`config.mk`:
```
export PLATFORM = ihp-sg13g2
export DESIGN_NAME = booth_product_accumulator
export DESIGN_NICKNAME = d
export VERILOG_FILES = /design/src/rtl/booth_product_accumulator.sv
export SDC_FILE = /design/constraint.sdc
export NUM_CORES = 1
export LEC_CHECK = 0
export BUFFER_PORTS_ARGS = -buffer_cell sg13g2_buf_2
export CORE_ASPECT_RATIO = 0.5
export CORE_MARGIN = 25
export CORE_UTILIZATION = 54
export DETAILED_ROUTE_END_ITERATION = 10
export PLACE_DENSITY = 0.85
export SYNTH_ARGS = -nofsm -noshare
export SYNTH_HDL_FRONTEND = slang
export SYNTH_SLANG_ARGS = --single-unit
```
`constraint.sdc`:
```
create_clock -name clk -period 2.15 [get_ports clk]
set_input_delay 0.43 -clock clk [delete_from_list [all_inputs] [get_ports clk]]
set_output_delay 0.43 -clock clk [all_outputs]
set_load 0.005 [all_outputs]
```
`src/rtl/booth_product_accumulator.sv`:
```
// Accumulates a programmable number of signed Booth products into a wide
// accumulator and holds the sum on a result handshake. Optional macro:
// BOOTH_ACC_SAT_EN clamps the accumulator on overflow instead of wrapping.
module booth_product_accumulator #(
    parameter int PW = 64,
    parameter int AW = 72,
    parameter int CW = 16
) (
    input  logic          clk,
    input  logic          rst_n,
    input  logic          start,
    input  logic [CW-1:0] len,
    output logic          busy,
    input  logic          prod_valid,
    input  logic [PW-1:0] prod_data,
    output logic          prod_ready,
    output logic          res_valid,
    input  logic          res_ready,
    output logic [AW-1:0] res_data,
    output logic          res_ovf,
    output logic [CW-1:0] res_count
);

    // Handshakes: a product moves on a cycle with prod_valid && prod_ready;
    // the result moves on a cycle with res_valid && res_ready. Both ready and
    // valid outputs are decoded purely from the state register.
    typedef enum logic [1:0] {
        IDLE = 2'd0,
        ACC  = 2'd1,
        HOLD = 2'd2
    } state_t;

    state_t        state, state_nxt;
    logic [AW-1:0] acc, prod_ext, sum;
    logic [CW-1:0] cnt, len_q;
    logic          ovf, xfer, last, ovf_now;

    generate
        if (AW > PW) begin : g_sext
            assign prod_ext = {{(AW-PW){prod_data[PW-1]}}, prod_data};
        end else begin : g_same
            assign prod_ext = prod_data;
        end
    endgenerate

    assign xfer    = (state == ACC) && prod_valid;
    assign last    = xfer && (cnt == len_q - CW'(1));
    assign sum     = acc + prod_ext;
    // Same-signed operands whose sum flips sign have left the AW-bit range.
    assign ovf_now = (acc[AW-1] == prod_ext[AW-1]) && (sum[AW-1] != acc[AW-1]);

    always_ff @(posedge clk or negedge rst_n) begin
        if (!rst_n) state <= IDLE;
        else        state <= state_nxt;
    end

    always_comb begin
        state_nxt = state;
        case (state)
            IDLE: if (start) state_nxt = (len != '0) ? ACC : HOLD;
            ACC:  if (last) state_nxt = HOLD;
            HOLD: if (res_ready) state_nxt = IDLE;
            default: state_nxt = IDLE;
        endcase
    end

    always_ff @(posedge clk or negedge rst_n) begin
        if (!rst_n) begin
            acc   <= '0;
            cnt   <= '0;
            len_q <= '0;
            ovf   <= 1'b0;
        end else if ((state == IDLE) && start) begin
            len_q <= len;
            acc   <= '0;
            cnt   <= '0;
            ovf   <= 1'b0;
        end else if (xfer) begin
            cnt <= cnt + CW'(1);
            if (ovf_now) ovf <= 1'b1;
`ifdef BOOTH_ACC_SAT_EN
            if (ovf_now) acc <= acc[AW-1] ? {1'b1, {(AW-1){1'b0}}} : {1'b0, {(AW-1){1'b1}}};
            else         acc <= sum;
`else
            acc <= sum;
`endif
        end
    end

    assign busy       = (state != IDLE);
    assign prod_ready = (state == ACC);
    assign res_valid  = (state == HOLD);
    // Accumulator state is only touched on start or transfer, so it is stable in HOLD.
    assign res_data   = acc;
    assign res_count  = cnt;
    assign res_ovf    = ovf;

endmodule

```
==> out/results.ini <==
[outcome]
status = finished, violations left
failed_checks = fanout limit

[route]
drtPass1Iterations = 5
route.detailed.drc = 0
via_count = 12500
drtIter0Drc = 1130
dr_wl_metal4_um = 5400
vias_per_cell = 6.73
wl_metal3_um = 17600
ant_nets = 0
drt_wl_total_um = 50000
routedLengthmetal2_um = 27000
highest_layer = Metal5
wl_per_cell_um = 27.0

[yosys]
netlist_area_um2 = 18800
avgSynthCellArea_um2 = 12.9
yosysSeqAreaShare = 0.279
synth.area.mux_share = 0.0290
synth_compound_gate_area_share = 0.202
ys_warn_count = 1
synth-seq-cells = 107
synth_comb_area_leader = simple AND/OR/NAND/NOR gates
synth-simple-area-share = 0.296
synth.distinct_cells = 37
synth_xor_area_frac = 0.0928
netlist_instances = 1457
synth.net_count = 1542
yosys_most_used_dff = dfrbpq_1

[grt]
grt_pass1_wl_um = 74400
gr-usage-all-layers = 0.107
grt_max_degree = 17
grt_pass1_vias = 11200
antenna_found_initial = 0
grt-ovfl-total = 0

[placed_design]
post-place-ws_ns = -0.253
hpwl_um = 38900
place_congestion = 0.488
numPortBuffers = 176
place_area_um2 = 21100

[finish]
fin_nets = 1935
final_cell_area_um2 = 22500
layout_common_cells = buf_1, buf_2, o21ai_1
syn_to_final_growth_pct = 20.1
n_antenna_cell = 0
layout_commonest_cell = buf_1
drive_above_1_share = 0.164
n_fill_cell = 1648

[critical_path]
crit_path_start = res_data[31]
crit_chain = xor2_1 > buf_1 > nand2_1 > nor3_1 > nand3_1 > or2_1 > a21o_2 > nand3_1 > nand3_1 > a221oi_1 > a21oi_1 > a21oi_1
critPathBufInv = 1
path_class = reg -> reg
endpoint = res_data[71]
rr_worst_depth = 12
cp_max_fo = 4
max_stage_delay_ns = 0.26
critPathRequiredTime_ns = 2.32
r2r_start = res_data[31]
cp.arrival_ns = 2.31
end_kind = flip-flop
critPathTopFamily = simple AND/OR/NAND/NOR gates
startpoint_type = flip-flop
crit_cells = 12
cp_slowest_cell = a221oi_1
rr_endpoint = res_data[71]
rrSetupSlack_ns = 0.006
path_common_cell = nand3_1

[timing]
drv_fanout = 1
slew_headroom = 0.846
finalWorstSetupSlack_ns = 0.00639
rsz0062_at_grt = true
final.period_utilization = 0.997
fin_tns_setup_ns = 0
fmax_mhz = 467
min_period_ns = 2.14
finalSetupViolCount = 0
drv_slew = 0
tightest_slew_ns = 0.387
finalHoldViolCount = 0
clock-skew-final_ns = 0.00654

[floorplanning]
row_count = 34
nWellTaps = 0
die_area_um2 = 57000
die_w_um = 314
ioPinCount = 177
coreArea_um2 = 33800
initial_utilization = 0.555
die_h_um = 182

[clock_network]
cts_tree = done
htreeDepth = 4
cts_num_sinks = 107
cts_max_path_buffers = 2
cts_made_buffers = 17
cts_root_buf = buf_8
cts.clk_slew.worst_paths_ns = 0.03
clk_latency_ns = 0.30

[power_and_ir_drop]
cellPowerDensity_nw_per_um2 = 523
finalPower_mw = 11.8
power_leakage_nw = 855
ir_worst_vdd_v = 0.0129

[run]
maxCapViolCount = 0

[min_path]
hold_class = reg -> reg

==> cells in the mapped netlist (all sizes together), types with 17 or more instances <==
cell type    n  area share
a21o        49       0.033
a21oi       98       0.048
a221oi      30       0.023
a22oi       29       0.017
and2        41       0.020
and3        25       0.017
buf        145       0.079
dfrbpq     107        0.28
inv         76       0.022
mux2        30       0.029
nand2      124       0.048
nand2b      29       0.014
nand3       51       0.025
nand3b      17       0.012
nand4       25       0.015
nor2       121       0.047
nor2b       20      0.0097
nor3        58       0.029
nor4        31       0.021
o21ai      167       0.081
or2         28       0.014
or3         21       0.014
xnor2       73       0.056
xor2        47       0.036
==> worst min path at each step <==
stage                startpoint           to  slack (ns)  cells past startpoint
floorplan               res_ovf      res_ovf        0.27                      2
global placement        res_ovf      res_ovf        0.30                      2
detailed placement      res_ovf      res_ovf        0.31                      2
CTS                      len[4]     len_q[4]        0.30                      2
global route             len[0]     len_q[0]        0.30                      2
finish              res_data[1]  res_data[1]        0.31                      1
==> cell type report <==
cell class              instances  area, um^2  area share
repair buffers                519        4240       0.188
flip-flops and latches        107        5280       0.234
multi-input cells            1129       11800       0.525
clock buffers                  17         749      0.0332
inverters                      76         415      0.0184
clock inverters                 5        27.2     0.00121
==> metrics by stage <==
step           hold slack [ns]  cells   util
5_1_grt                  0.300   1853  0.667
6_report                 0.314   1853  0.667
3_3_place_gp             0.300   1787  0.624
2_1_floorplan            0.270   1457      -
4_1_cts                  0.298   1809  0.647
3_5_place_dp             0.308   1787  0.624
==> registers in the layout, indices dropped and copies added, names as in the netlist <==
signal,count
state,2
res_ovf,1
len_q,16
res_count,16
res_data,72
==> logic make-up after synthesis <==
logic type / Yosys count
DFF: 107
muxes: 30
and+or+nand+nor: 606
buffers and inverters: 221
xor gates and xnor gates: 120
AOI/OAI and AO/OA: 373
==> power breakdown <==
| group | switching, mW | internal, mW |
|---|---|---|
| Combinational | 3.17 | 2.59 |
| Sequential | 0.603 | 3.69 |
| Clock | 0.612 | 1.12 |
==> repair_timing <==
item                                    CTS  global route
gates cloned                              0             0
setup buffers                             0            45
hold buffers                              0             0
resized for setup                         1            74
pin swaps                                 0            60
endpoints found under the setup margin    2            51
==> per-layer routing <==
layer	GRT usage	up-vias
Metal4	0.00912	12
Metal2	0.300	5721
Metal3	0.138	841
Metal1	-	5902
Metal5	0	-
No activity file was read; power rests on OpenSTA's default activity.
